===== src/rtl/phy_pkg.sv =====
// Shared PHY datapath definitions: symbol width, the K28.5 comma symbol
// and the serializer state encoding.
package phy_pkg;

   localparam int W = 10;

   // K28.5, running disparity negative
   localparam logic [W-1:0] K28_5 = 10'b0011111010;

   typedef enum logic [0:0] {
      DISABLED = 1'b0,
      SEND     = 1'b1
   } state_e;

endpackage


===== src/rtl/ps_shift_reg.sv =====
// W-bit shift register with automatic parallel load at each symbol boundary.
// The MSB is the serial output; the bit counter marks the boundary.
module ps_shift_reg #(
   parameter int W = phy_pkg::W
) (
   input  logic         CLOCK,
   input  logic         RESET_L,
   input  logic [W-1:0] din,
   output logic         sout,
   output logic         boundary
);

   localparam int CW = $clog2(W);

   logic [W-1:0]  shift;
   logic [CW-1:0] bitcnt;

   // Reset parks the counter on the last bit so the first edge after release is a boundary
   always_ff @(posedge CLOCK) begin
      if (!RESET_L) begin
         shift  <= '0;
         bitcnt <= CW'(W - 1);
      end else if (boundary) begin
         shift  <= din;
         bitcnt <= '0;
      end else begin
         shift  <= {shift[W-2:0], 1'b0};
         bitcnt <= bitcnt + CW'(1);
      end
   end

   assign boundary = (bitcnt == CW'(W - 1));
   assign sout     = shift[W-1];

endmodule


===== src/rtl/paraleloserial_tx.sv =====
// Parallel-to-serial transmit stage: one-deep holding register, idle comma
// insertion on underrun, and sticky overrun on dropped loads.
module paraleloserial_tx #(
   parameter int           W        = phy_pkg::W,
   parameter logic [W-1:0] IDLE_SYM = W'(phy_pkg::K28_5)
) (
   input  logic         CLOCK,
   input  logic         RESET_L,
   input  logic         LOADS,
   input  logic         IS,
   input  logic [W-1:0] D,
   output logic         SOUT,
   output logic         FRAME,
   output logic         DATA_ACT,
   output logic         UNDERRUN,
   output logic         OVERRUN
);

   import phy_pkg::*;

   state_e       state;
   logic [W-1:0] hold;
   logic         hold_full;
   logic         boundary;
   logic [W-1:0] next_sym;
   logic         take_hold;
   logic         load_ok;
   logic         drop;

   // NOTE: every always_comb output gets a default/complete assignment so no latch is inferred.
   always_comb begin
      take_hold = boundary && (state == SEND) && IS && hold_full;
      next_sym  = take_hold ? hold : IDLE_SYM;
      load_ok   = (state == SEND) && LOADS && IS && (!hold_full || take_hold);
      drop      = (state == SEND) && LOADS && IS && hold_full && !take_hold;
   end

   ps_shift_reg #(.W(W)) u_shift (
      .CLOCK    (CLOCK),
      .RESET_L  (RESET_L),
      .din      (next_sym),
      .sout     (SOUT),
      .boundary (boundary)
   );

   // NOTE: hold is pure data qualified by hold_full, so it is deliberately left out of reset.
   always_ff @(posedge CLOCK) begin
      if (load_ok)
         hold <= D;
   end

   always_ff @(posedge CLOCK) begin
      if (!RESET_L) begin
         state     <= DISABLED;
         hold_full <= 1'b0;
         FRAME     <= 1'b0;
         DATA_ACT  <= 1'b0;
         UNDERRUN  <= 1'b0;
         OVERRUN   <= 1'b0;
      end else begin
         if (boundary) begin
            state    <= IS ? SEND : DISABLED;
            FRAME    <= 1'b1;
            DATA_ACT <= take_hold;
            UNDERRUN <= IS && !take_hold;
         end else begin
            FRAME    <= 1'b0;
            UNDERRUN <= 1'b0;
         end

         // A boundary that drops IS discards whatever is pending
         if ((state == DISABLED) || (boundary && !IS))
            hold_full <= 1'b0;
         else if (load_ok)
            hold_full <= 1'b1;
         else if (take_hold)
            hold_full <= 1'b0;

         if (drop)
            OVERRUN <= 1'b1;
      end
   end

endmodule


===== config.mk =====
export PLATFORM = ihp-sg13g2
export DESIGN_NAME = paraleloserial_tx
export DESIGN_NICKNAME = d
export VERILOG_FILES = /design/src/rtl/phy_pkg.sv /design/src/rtl/ps_shift_reg.sv /design/src/rtl/paraleloserial_tx.sv
export SDC_FILE = /design/constraint.sdc
export NUM_CORES = 1
export LEC_CHECK = 0
export BUFFER_PORTS_ARGS = -buffer_cell sg13g2_buf_2
export CAP_MARGIN = 20
export CORE_MARGIN = 20
export CORE_UTILIZATION = 30
export CTS_BUF_LIST = sg13g2_buf_16
export CTS_CLUSTER_SIZE = 5
export DETAILED_ROUTE_END_ITERATION = 8
export PLACE_DENSITY = 0.58
export SYNTH_ARGS = -nofsm -noshare
export SYNTH_HDL_FRONTEND = slang
export SYNTH_SLANG_ARGS = --single-unit
export TNS_END_PERCENT = 50

===== constraint.sdc =====
create_clock -name CLOCK -period 1.1 [get_ports CLOCK]
set_input_delay 0.22 -clock CLOCK [delete_from_list [all_inputs] [get_ports CLOCK]]
set_output_delay 0.22 -clock CLOCK [all_outputs]
set_load 0.005 [all_outputs]

==> results.txt, run 1 <==
* Most common cell after layout, fill and taps aside: tiehi
- Final net count: 189
- Setup repair after global routing could not meet its margin everywhere.
- Each instance of the synthesized netlist takes up on average 20.7 µm².
- Number of DRC markers after the initial detailed-route iteration: 20
* Clock transition at the registers of the reported paths: 0.02 ns
* Sequential fraction of the synthesis area: 65.6%
- Number of global-route vias before repair: a little over 900
* Max Cap Viol: 0
* Post-route fraction of the period consumed by the critical path: 94.4%
- The number of hold violations in the final report came to 0.
- Vias after detailed routing: 852
* Fin crit period: 1.04 ns
- Final Skew: 0.00277 ns
- For the pin with the worst max-slew slack, the measured transition is 0.146 ns.
- For this run, the number of Yosys warnings is 1.
- Count of unique library cells instantiated by Yosys: 19
* Relative contribution of combinational cells to total power: 7.8%
- Net switching power: between 600 and 700 µW
- Hold repair after CTS inserted 0 buffers.
- The pre-antenna-repair detailed-routing pass consisted of 4 iterations.
- Routed wirelength normalized by instance count: ~20 µm
* Mux contribution to synthesized area: 8.10%
* Final cell area excluding filler cells: 0.00310 mm²
- Post-DP HPWL: around 2.7 mm
- The die covers about 0.016 mm².
- Main flop type after synthesis: dfrbpq_1
* Number of H-tree branching levels: 3
* Instance count after placement with tap cells included: ~160
- Worst voltage drop across the vdd grid: 6.84 mV
- DRC violations left: 0
- Headroom to the max-slew limit: 94.2%
- After detailed placement, the total cell area comes to 0.00267 mm².
* Via-per-instance ratio: 4.87
- The synthesized netlist devotes a little under a tenth of its cell area to compound gates.
- Top Ports: 19
- The post-route netlist has 18.3% of its cells at a drive strength greater than 1.
- The congestion estimate from routability-driven global placement came to 0.488.
- In this run the most used layer during global routing was Metal2.
* Startpoint type of the worst setup path: flop
* Placeable core region: approximately 0.0071 mm²
- For this configuration, the core starts out at a cell density of 31.3%.
- TritonCTS created 9 clock buffers.
- Post-synthesis share of cell area spent on xor and xnor gates: 1.30%
* Final ANT Viol Nets: 0
- The first global-routing pass estimated 5.70 mm of wire.
* Most used cells in the layout excluding fill and tap cells: tiehi, dfrbpq_1, buf_2
- Sequential share of power: 50.3%
- Compared with the post-synthesis result, the final layout area differs by 38.7%.
* Aggregate routed wire length: around 3.6 mm
- The number of max-fanout violations in the final report is 0.
- Setup violations remaining at the end of the flow were counted as 0.
* Post-synthesis sequential element count: 30
- Initial antenna violation count: 0
- In the global route stage, Metal2 resource usage came out at 8.91%.
* Max-slew violation count: 0
- For this design the static power due to leakage is 273 nW.
* Share of total power in the clock network: about two fifths
* Total global routing overflow: 0
* Metal4 Use GR: 0%
- Timing would allow up to 0.963 GHz.
- Die width: between 100 and 150 µm
* Synth Cell Area: around 0.0022 mm²
* Master cell of the clock root buffer: buf_16
- By area, the combinational part of the netlist is dominated by simple AND/OR/NAND/NOR gates.
- Net Sw Frac: about 16%
- Counting along the longest clock path gives a buffer depth of 2.
* Number of antenna diodes: 0
* Critical Path End Type: flop
- Crit Path Class: reg -> reg
- Taps Inserted: 0
- TritonCTS built the clock tree.
- Across every metal layer, demand over resource in global routing totals 3.44%.
- Counting every sink on the clock net gives 30.
- For the worst setup path, the data required time is 1.14 ns.
- In this run the power density over the cells is 1210 mW/mm².
- Post-synthesis share of cell area spent on and, or, nand and nor gates: roughly an eighth
* Largest net degree at the start of global routing: 9
* Count of standard-cell rows: 22
- Data arrives at the worst endpoint at 1.08 ns.
- Outcome: finished, final reports clean
- In the global route stage, Metal3 resource usage came out at 5.30%.
* Worst hold path class: in -> reg
- Crit path max fanout: 7
- Insertion delay of the later-clocked pin in the worst-skew pair: 0.16 ns
* Number of input and output port buffers inserted: 18
- Vert. Die Dim: 126 µm
- Counting every instance in the synthesized netlist gives 108.
* Non-filler cells, final: 175
- The internal portion of the total power is 3.16 mW.
-- layout make-up --
class,instances,area (µm²)
Clock buffer,9,408
Inverter,8,43.5
Multi-Input combinational cell,65,686
Clock inverter,2,10.9
Fill cell,429,4040
Sequential cell,30,1470
Tie cell,30,218
Timing Repair Buffer,31,267
-- routing by layer --
layer / routed length (µm) / up-vias
Metal5: 0 / -
Metal4: 21 / 0
Metal3: 1540 / 4
Metal2: 2000 / 355
Metal1: - / 493
-- state kept, by name, indices dropped and copies added (netlist names) --
name and count:
hold 10, FRAME 1, hold_full 1, u_shift.shift 10, OVERRUN 1, UNDERRUN 1, DATA_ACT 1, state 1
u_shift.bitcnt 4
-- synthesized netlist by cell type (all sizes together), types with 3 or more instances --
master / n / area [µm²]
nand3: 4 / 36.3
nor2: 4 / 29.0
nand2: 12 / 87.1
mux2: 10 / 181
inv: 8 / 43.5
dfrbpq: 30 / 1470
buf: 4 / 36.3
a21oi: 13 / 118
o21ai: 10 / 90.7
and3: 3 / 38.1
-- power groups by stage --
stage | sequential (mW) | combinational [mW] | clock, mW
5_1_grt | 1.92 | 0.333 | 1.65
6_report | 1.89 | 0.295 | 1.58
2_1_floorplan | 1.87 | 0.212 | 0
3_3_place_gp | 1.90 | 0.278 | 0
3_5_place_dp | 1.91 | 0.285 | 0
4_1_cts | 1.90 | 0.291 | 1.60
-- metrics by stage --
stage	hold WS, ns	setup TNS (ns)	setup WS (ns)	total power, mW	utilization (%)
after global placement	0.271	0	0.0800	2.18	37.3
final	0.246	0	0.0617	3.76	43.4
after CTS	0.242	0	0.0145	3.79	43.2
after detailed placement	0.274	0	0.0325	2.19	37.3
after global routing	0.242	-0.110	-0.0214	3.90	43.4
after floorplan	0.259	0	0.134	2.09	-
-- cells by family after synthesis --
logic type	after synthesis
other cells	1
mux	10
xor+xnor	2
flops	30
buf+inv	12
compound gates	23
simple gates	30
-- timing repair --
action,4_1_cts,5_1_grt
endpoints found under the setup margin,2,17
setup buffers,0,1
pin swaps,0,2
resized for setup,1,3
-- worst max-delay path, stage by stage (launching register included) --
cell,delay [ns]
dfrbpq_2,0.19
nand2b_1,0.11
o21ai_1,0.14
nand4_1,0.18
buf_4,0.15
mux2_1,0.14
-- final timing paths --
kind | start | endpoint | slack (ns) | depth (start not counted)
setup / recovery | u_shift.bitcnt[2]$_SDFF_PP0_ | hold[6]$_DFFE_PP_ | 0.06 | 5
hold / removal | RESET_L | u_shift.bitcnt[0]$_SDFF_PN1_ | 0.25 | 2
hold reg to reg | u_shift.shift[8]$_SDFF_PN0_ | u_shift.shift[9]$_SDFF_PN0_ | 0.28 | 2
setup reg to reg | u_shift.bitcnt[2]$_SDFF_PP0_ | hold[6]$_DFFE_PP_ | 0.06 | 5
(Power assumes the default switching activity.)
==> run 2: changes to the inputs <==
- CORE_MARGIN: 20 -> 35
- SLEW_MARGIN: unset -> 10
- clock period: 1.1 -> 1.2 ns (I/O delays scaled with it)
==> run 2 against run 1 <==
Clock skew fell by 0.00097 ns. Combinational power fell by 15%. Worst setup slack improved by 0.036 ns. Sequential power fell by 8%. Routed wire length rose by 2.0%. First-iteration DRC count fell by 15%. Count of clock-buffer cells in the layout did not move. Critical path depth did not move. Sequential share of layout area rose by 0.70 points. Global-route usage fell by 1.2 points. Critical path type unchanged. Highest routed layer unchanged.
==> results.txt, run 2 (synthesis gave the netlist of run 1 again) <==
- The final weighted congestion in routability-driven placement is 0.498 (+2.0%).
- The upper clock frequency limit was 0.907 GHz (-5.8%).
- The number of antenna diodes came to 0 (unchanged).
- Max-slew violation count: 0 (unchanged)
- Power per standard cell area: 1120 mW/mm² (-7.6%)
- Number of DRC markers after the initial detailed-route iteration: 17 (-15%)
* Clock tree from TritonCTS: built
- Total Die Area: 0.0245 mm² (+53%)
* Number of buffers added by the clock tree synthesis step: 9 (unchanged)
* Number of setup buffers added after CTS: 0 (unchanged)
- Vias after detailed routing: 825 (-3.2%)
* Outcome: finished, final reports clean
- The post-route DRC violation count was 0 (unchanged).
- The number of antenna-violating nets in the routed design is 0 (unchanged).
* Routed wirelength normalized by instance count: 21.4 µm (+5.0%)
- Number of H-tree branching levels: 3 (unchanged)
- The area inside the core boundary came to 0.00715 mm² (unchanged).
- The ratio of final minimum period to clock period is 91.8% (-2.6 points).
- The first-pass iteration count of the detailed router came to 4 (unchanged).
- The proportion of layout cells with a drive suffix above 1 came to 17.1% (-1.2 points).
- Data required time at the worst endpoint: 1.24 ns (+0.10 ns)
- Post-Place Worst Slack: 0.106 ns (+0.0735 ns)
* Aggregate routed wire length: 3.63 mm (+2.0%)
- Most used cells in the layout excluding fill and tap cells: dfrbpq_1, tiehi, buf_2
- Final Skew: 0.00180 ns (-0.000973 ns)
* Insertion delay of the later-clocked pin in the worst-skew pair: 0.16 ns (about the same)
* Worst hold path class: in -> reg
- Slew at the pin with the worst max-slew slack: 0.150 ns (+0.00462 ns)
- Total global routing overflow: 0 (unchanged)
- The critical path starts at u_shift.bitcnt[0]$_SDFF_PN1_.
- Number of buffers on the longest clock path: 2 (unchanged)
* Initial antenna violation count: 0 (unchanged)
- The initial core utilization came to 31.3% (unchanged).
- Worst voltage drop across the vdd grid: 9.36 mV (+37%)
- Area Growth Syn to Fin: 36.5%
- Largest net degree at the start of global routing: 9 (unchanged)
- Crit Path Class: reg -> reg
- The arrival time reported for the critical path endpoint is 1.14 ns (+0.06 ns).
* Power consumption: 3.42 mW (-9.0%)
* Total of hold buffers inserted after clock tree synthesis: 0 (unchanged)
* HP Start: RESET_L
- Unrepaired setup endpoints after global routing: false
* Number of input and output port buffers inserted: 18 (unchanged)
- The largest registers in the layout are hold: 10 flops, u_shift.shift: 10 flops, u_shift.bitcnt: 4 flops.
* Fill cell count: 458 (+6.8%)
* Final hold slack: 0.274 ns (+0.0281 ns)
- The clock-pin slew of the registers on the worst-case setup and hold paths is 0.02 ns (about the same).
- The half-perimeter wire length of the detailed placement result came to 2.95 mm (+10%).
- Vert. Die Dim: 156 µm (+24%)
- The leakage power came to 270 nW (-1.2%).
- Number of global-route vias before repair: 881 (-3.8%)
- The relative max-transition margin came to 94.0% (-0.18 points).
- The startpoint identified for the worst register-to-register timing path is u_shift.bitcnt[0]$_SDFF_PN1_.
* Startpoint type of the worst setup path: flop
- The cell sitting at the root of the clock tree is a buf_16.
- The post-detailed-route via-to-cell ratio was 4.85 (-0.32%).
* Taps Inserted: 0 (unchanged)
* GRT Resource Usage Total: 2.21% (-1.2 points)
- Hold violation count in the final report: 0 (unchanged)
* Max Cap Viol: 0 (unchanged)
- Instance count after placement with tap cells included: 159 (-2.5%)
* Non-filler cells, final: 170 (-2.9%)
- Final net count: 184 (-2.6%)
- # setup viols final: 0 (unchanged)
- The post-route setup TNS was 0 ns (unchanged).
- The final critical delay including setup and external delays came to 1.10 ns (+0.0636 ns).
- Wire length of the first global-routing pass: 5.65 mm (-0.88%)
* Final Worst Setup Slack: 0.0981 ns (+0.0364 ns)
* Count of standard-cell rows: 22 (unchanged)
* Critical Path End Type: flop
* Number of max-fanout violations in the final report: 0 (unchanged)
- The count of boundary I/O pins was 19 (unchanged).
- The number of gates resized after CTS is 0 (-1).
* Number of clock sinks seen by CTS: 30 (unchanged)
- The maximum fanout encountered on the critical timing path was 7 (unchanged).
* Die width: 156 µm (+24%)
==> run 2: layout make-up <==
class	count	area [µm²]	area share, %
Sequential cell	30	1470	48.1
Tie cell	30	218	7.13
Multi-Input combinational cell	65	682	22.3
Clock inverter	2	10.9	0.356
Clock buffer	9	408	13.4
Inverter	8	43.5	1.43
Timing Repair Buffer	26	223	7.30
==> run 2: per-stage QoR <==
step	instance area (µm²)	util (%)
floorplan	2450	-
global placement	2640	36.9
detailed placement	2640	36.9
CTS	3060	42.8
global route	3060	42.8
finish	3060	42.8
==> run 2: path summary, 6_finish.rpt <==
path                                      end  slack (ns)  cells after the start
hold reg to reg   u_shift.shift[9]$_SDFF_PN0_        0.28                      2
setup reg to reg            hold[5]$_DFFE_PP_         0.1                      5
hold / removal    u_shift.shift[6]$_SDFF_PN0_        0.27                      3
setup / recovery            hold[5]$_DFFE_PP_         0.1                      5
==> run 2: report_power, final <==
group	internal [mW]	switching, mW	total, mW
Clock	1.09	0.350	1.44
Sequential	1.66	0.0731	1.73
Combinational	0.137	0.114	0.251
Total	2.89	0.537	3.42
==> run 2: critical path: stages (launching register included) <==
cell and delay [ns]:
dfrbpq_1 0.22, nand2b_1 0.12, o21ai_1 0.14, nand4_1 0.18, buf_2 0.17, mux2_1 0.15
==> run 2: routing by layer <==
layer,track usage (%),wire length [µm],up-vias
Metal5,0,0,-
Metal4,0,28,0
Metal3,3.65,1680,4
Metal2,5.36,1930,337
Metal1,-,-,484
==> run 3: changes to the inputs <==
- clock period: 1.2 -> 1.1 ns (I/O delays scaled with it)
==> run 3 against run 2 <==
Clock skew grew 0.0027 ns. Non-clock buffer count grew 5. Critical path depth is the same. Critical path type unchanged.
==> results.txt, run 3 (synthesis gave the netlist of run 1 again) <==
- Non-filler cells, final: 175 (+2.9%)
* Internal power: 3.16 mW (+9.5%)
- Initial antenna violation count: 0 (unchanged)
- Number of iterations in the first detailed-routing pass: 2 (-2)
- The logic depth of the worst register-to-register path was 5 (unchanged).
- Critical Path End Type: flop
* Final net count: 189 (+2.7%)
- Critical-path cell with the highest stage delay: dfrbpq_2
* Worst path cell trace: nand2b_1, o21ai_1, nand4_1, buf_4, mux2_1
- The number of cells after detailed placement came to 163 (+2.5%).
- Max Cap Viol: 0 (unchanged)
- # setup viols final: 0 (unchanged)
- Taps Inserted: 0 (unchanged)
* Number of buffers added by the clock tree synthesis step: 9 (unchanged)
- The setup skew after layout was 0.00453 ns (+0.00274 ns).
- Worst voltage drop across the vdd grid: 17.6 mV (+88%)
- The arrival time reported for the critical path endpoint came to 1.04 ns (-0.10 ns).
- The logic depth of the worst setup path including buffers was 5 (unchanged).
* Number of antenna diodes: 0 (unchanged)
- Wire length of the first global-routing pass: 5.96 mm (+5.5%)
- The net load switching power came to 595 µW (+11%).
- Vert. Die Dim: 156 µm (unchanged)
- Reg2reg setup slack: 0.1 ns (about the same)
* Final ANT Viol Nets: 0 (unchanged)
* Outcome: finished, final reports clean
- Data required time at the worst endpoint: 1.14 ns (-0.10 ns)
- Crit path max fanout: 7 (unchanged)
* DRC violations left: 0 (unchanged)
* Sequential share of power: 50.3% (-0.3 points)
* Post-Place Worst Slack: 0.0425 ns (-0.0634 ns)
- Number of input and output port buffers inserted: 18 (unchanged)
- Critical R2R Capture: hold[4]$_DFFE_PP_
- The largest net degree at the start of global routing came to 9 (unchanged).
- Startpoint of the lowest-slack register-to-register path: u_shift.bitcnt[2]$_SDFF_PP0_
- Setup repair after global routing left no endpoint under its margin.
* Number of buffers on the longest clock path: 2 (unchanged)
- Kind of cell with the highest combined delay on the critical path: simple AND/OR/NAND/NOR gates
* Slew at the pin with the worst max-slew slack: 0.162 ns (+0.0121 ns)
* Number of max-fanout violations in the final report: 0 (unchanged)
- Crit path to: hold[4]$_DFFE_PP_
- Share of total power in the clock network: 41.8% (-0.3 points)
- Number of DRC markers after the initial detailed-route iteration: 22 (+5)
- The upper clock frequency limit was 0.997 GHz (+9.9%).
- The worst path buffer plus inverter count came to 1 (unchanged).
- Leaving out fill and tap cells, the most frequent cell in the layout is tiehi.
- The final critical delay including setup and external delays came to 1.00 ns (-0.0991 ns).
- Post-DP HPWL: 3.10 mm (+5.0%)
* Delay of the slowest cell on the worst path: 0.19 ns (-0.03 ns)
- Routed wirelength normalized by instance count: 22.0 µm (+3.1%)
* Leakage: 274 nW (+1.7%)
* Master cell of the clock root buffer: buf_16
- Clock tree from TritonCTS: built
- The number of hold violations in the final report was 0 (unchanged).
- The overall via count from detail_route was 876 (+6.2%).
* Number of global-route vias before repair: 942 (+6.9%)
- STA classifies the critical path startpoint as a flop.
- The most critical setup path has its startpoint at u_shift.bitcnt[2]$_SDFF_PP0_.
- The area inside the core boundary was 0.00715 mm² (unchanged).
* Headroom to the max-slew limit: 93.5% (-0.48 points)
- The global-route total usage across every layer was 2.28% (+0.069 points).
- Crit Path Class: reg -> reg
* Die width: 156 µm (unchanged)
- The ratio of final minimum period to clock period came to 91.2% (-0.66 points).
* Count of standard-cell rows: 22 (unchanged)
- Number of clock sinks seen by CTS: 30 (unchanged)
- The post-detailed-route via-to-cell ratio came to 5.01 (+3.1%).
- Worst hold path class: in -> reg
- Total global routing overflow: 0 (unchanged)
- In the layout the commonest cells are tiehi, dfrbpq_1, buf_2.
- The worst-skew pair later-pin latency is 0.16 ns (about the same).
- The initial core utilization is 31.3% (unchanged).
* Share of cells above drive strength 1: 18.9% (+1.8 points)
- Aggregate routed wire length: 3.86 mm (+6.1%)
- The final weighted congestion in routability-driven placement is 0.499 (+0.36%).
- The power density over cell area is 1210 mW/mm² (+7.9%).
- Largest registers: hold: 10 flops, u_shift.shift: 10 flops, u_shift.bitcnt: 4 flops
- Setup tns final: 0 ns (unchanged)
- The share of power burned in combinational logic came to 7.9% (+0.6 points).
- The H-tree depth came to 3 (unchanged).
- Compared with the post-synthesis result, the final layout area differs by 38.7%.
- The clock-pin slew of the registers on the worst-case setup and hold paths is 0.02 ns (about the same).
- The overall die area was 0.0245 mm² (unchanged).
- Max-slew violation count: 0 (unchanged)
* Net Sw Frac: 15.8% (+0.16 points)
- Top Ports: 19 (unchanged)
- Final Worst Setup Slack: 0.0972 ns (-0.000883 ns)
==> run 3: changes by cell type in the layout (fill, tap and decap cells not counted), sizes merged <==
cell  change
buf       +5
==> run 3: how the worst min path moves through the flow <==
stage / slack (ns) / depth (start not counted) / start / to
floorplan: 0.26 / 1 / hold[0]$_DFFE_PP_ / u_shift.shift[0]$_SDFF_PN0_
global placement: 0.27 / 2 / u_shift.shift[7]$_SDFF_PN0_ / u_shift.shift[8]$_SDFF_PN0_
detailed placement: 0.28 / 1 / hold[0]$_DFFE_PP_ / u_shift.shift[0]$_SDFF_PN0_
CTS: 0.25 / 2 / D[0] / hold[0]$_DFFE_PP_
global route: 0.24 / 2 / D[9] / hold[9]$_DFFE_PP_
finish: 0.26 / 2 / D[0] / hold[0]$_DFFE_PP_
==> run 3: area by class of cell <==
type	count	area [µm²]
fill	423	4040
tie	30	218
clock inverter	2	10.9
inverter	8	43.5
sequential	30	1470
multi-input combinational	65	686
timing repair buffer	31	269
clock buffer	9	408
==> run 3: metrics by stage <==
stage,cell area (µm²),util [%],power [mW],hold slack [ns]
floorplan,2450,-,2.09,0.259
global route,3110,43.5,3.89,0.240
finish,3110,43.5,3.76,0.257
CTS,3080,43.2,3.79,0.248
detailed placement,2670,37.3,2.19,0.277
global placement,2670,37.3,2.18,0.270
==> run 3: power by group through the flow <==
stage          Combinational, mW  Clock, mW  Sequential, mW
3_3_place_gp               0.279          0            1.90
2_1_floorplan              0.212          0            1.87
6_report                   0.296       1.57            1.89
4_1_cts                    0.292       1.60            1.89
5_1_grt                    0.333       1.65            1.91
3_5_place_dp               0.290          0            1.90
==> run 3: per-layer routing <==
| layer | vias to the layer above | routed length [µm] | GRT usage (%) |
|---|---|---|---|
| Metal1 | 494 | - | - |
| Metal2 | 375 | 2080 | 5.18 |
| Metal3 | 7 | 1760 | 4.04 |
| Metal4 | 0 | 21 | 0 |
| Metal5 | - | 0 | 0 |
==> run 3: what timing repair did <==
action	4_1_cts	5_1_grt
hold buffers	0	0
endpoints found under the setup margin	0	13
gates resized for setup	0	5
hold endpoints to repair	0	0
setup buffers	0	1
==> run 3: worst reg2reg max path: cells and delay by family (launching register included) <==
kind / cells / stage delay (ns)
flip-flops: 1 / 0.19
buffers and inverters: 1 / 0.14
AO/OA/AOI/OAI: 1 / 0.13
multiplexers: 1 / 0.14
AND/OR/NAND/NOR: 2 / 0.27
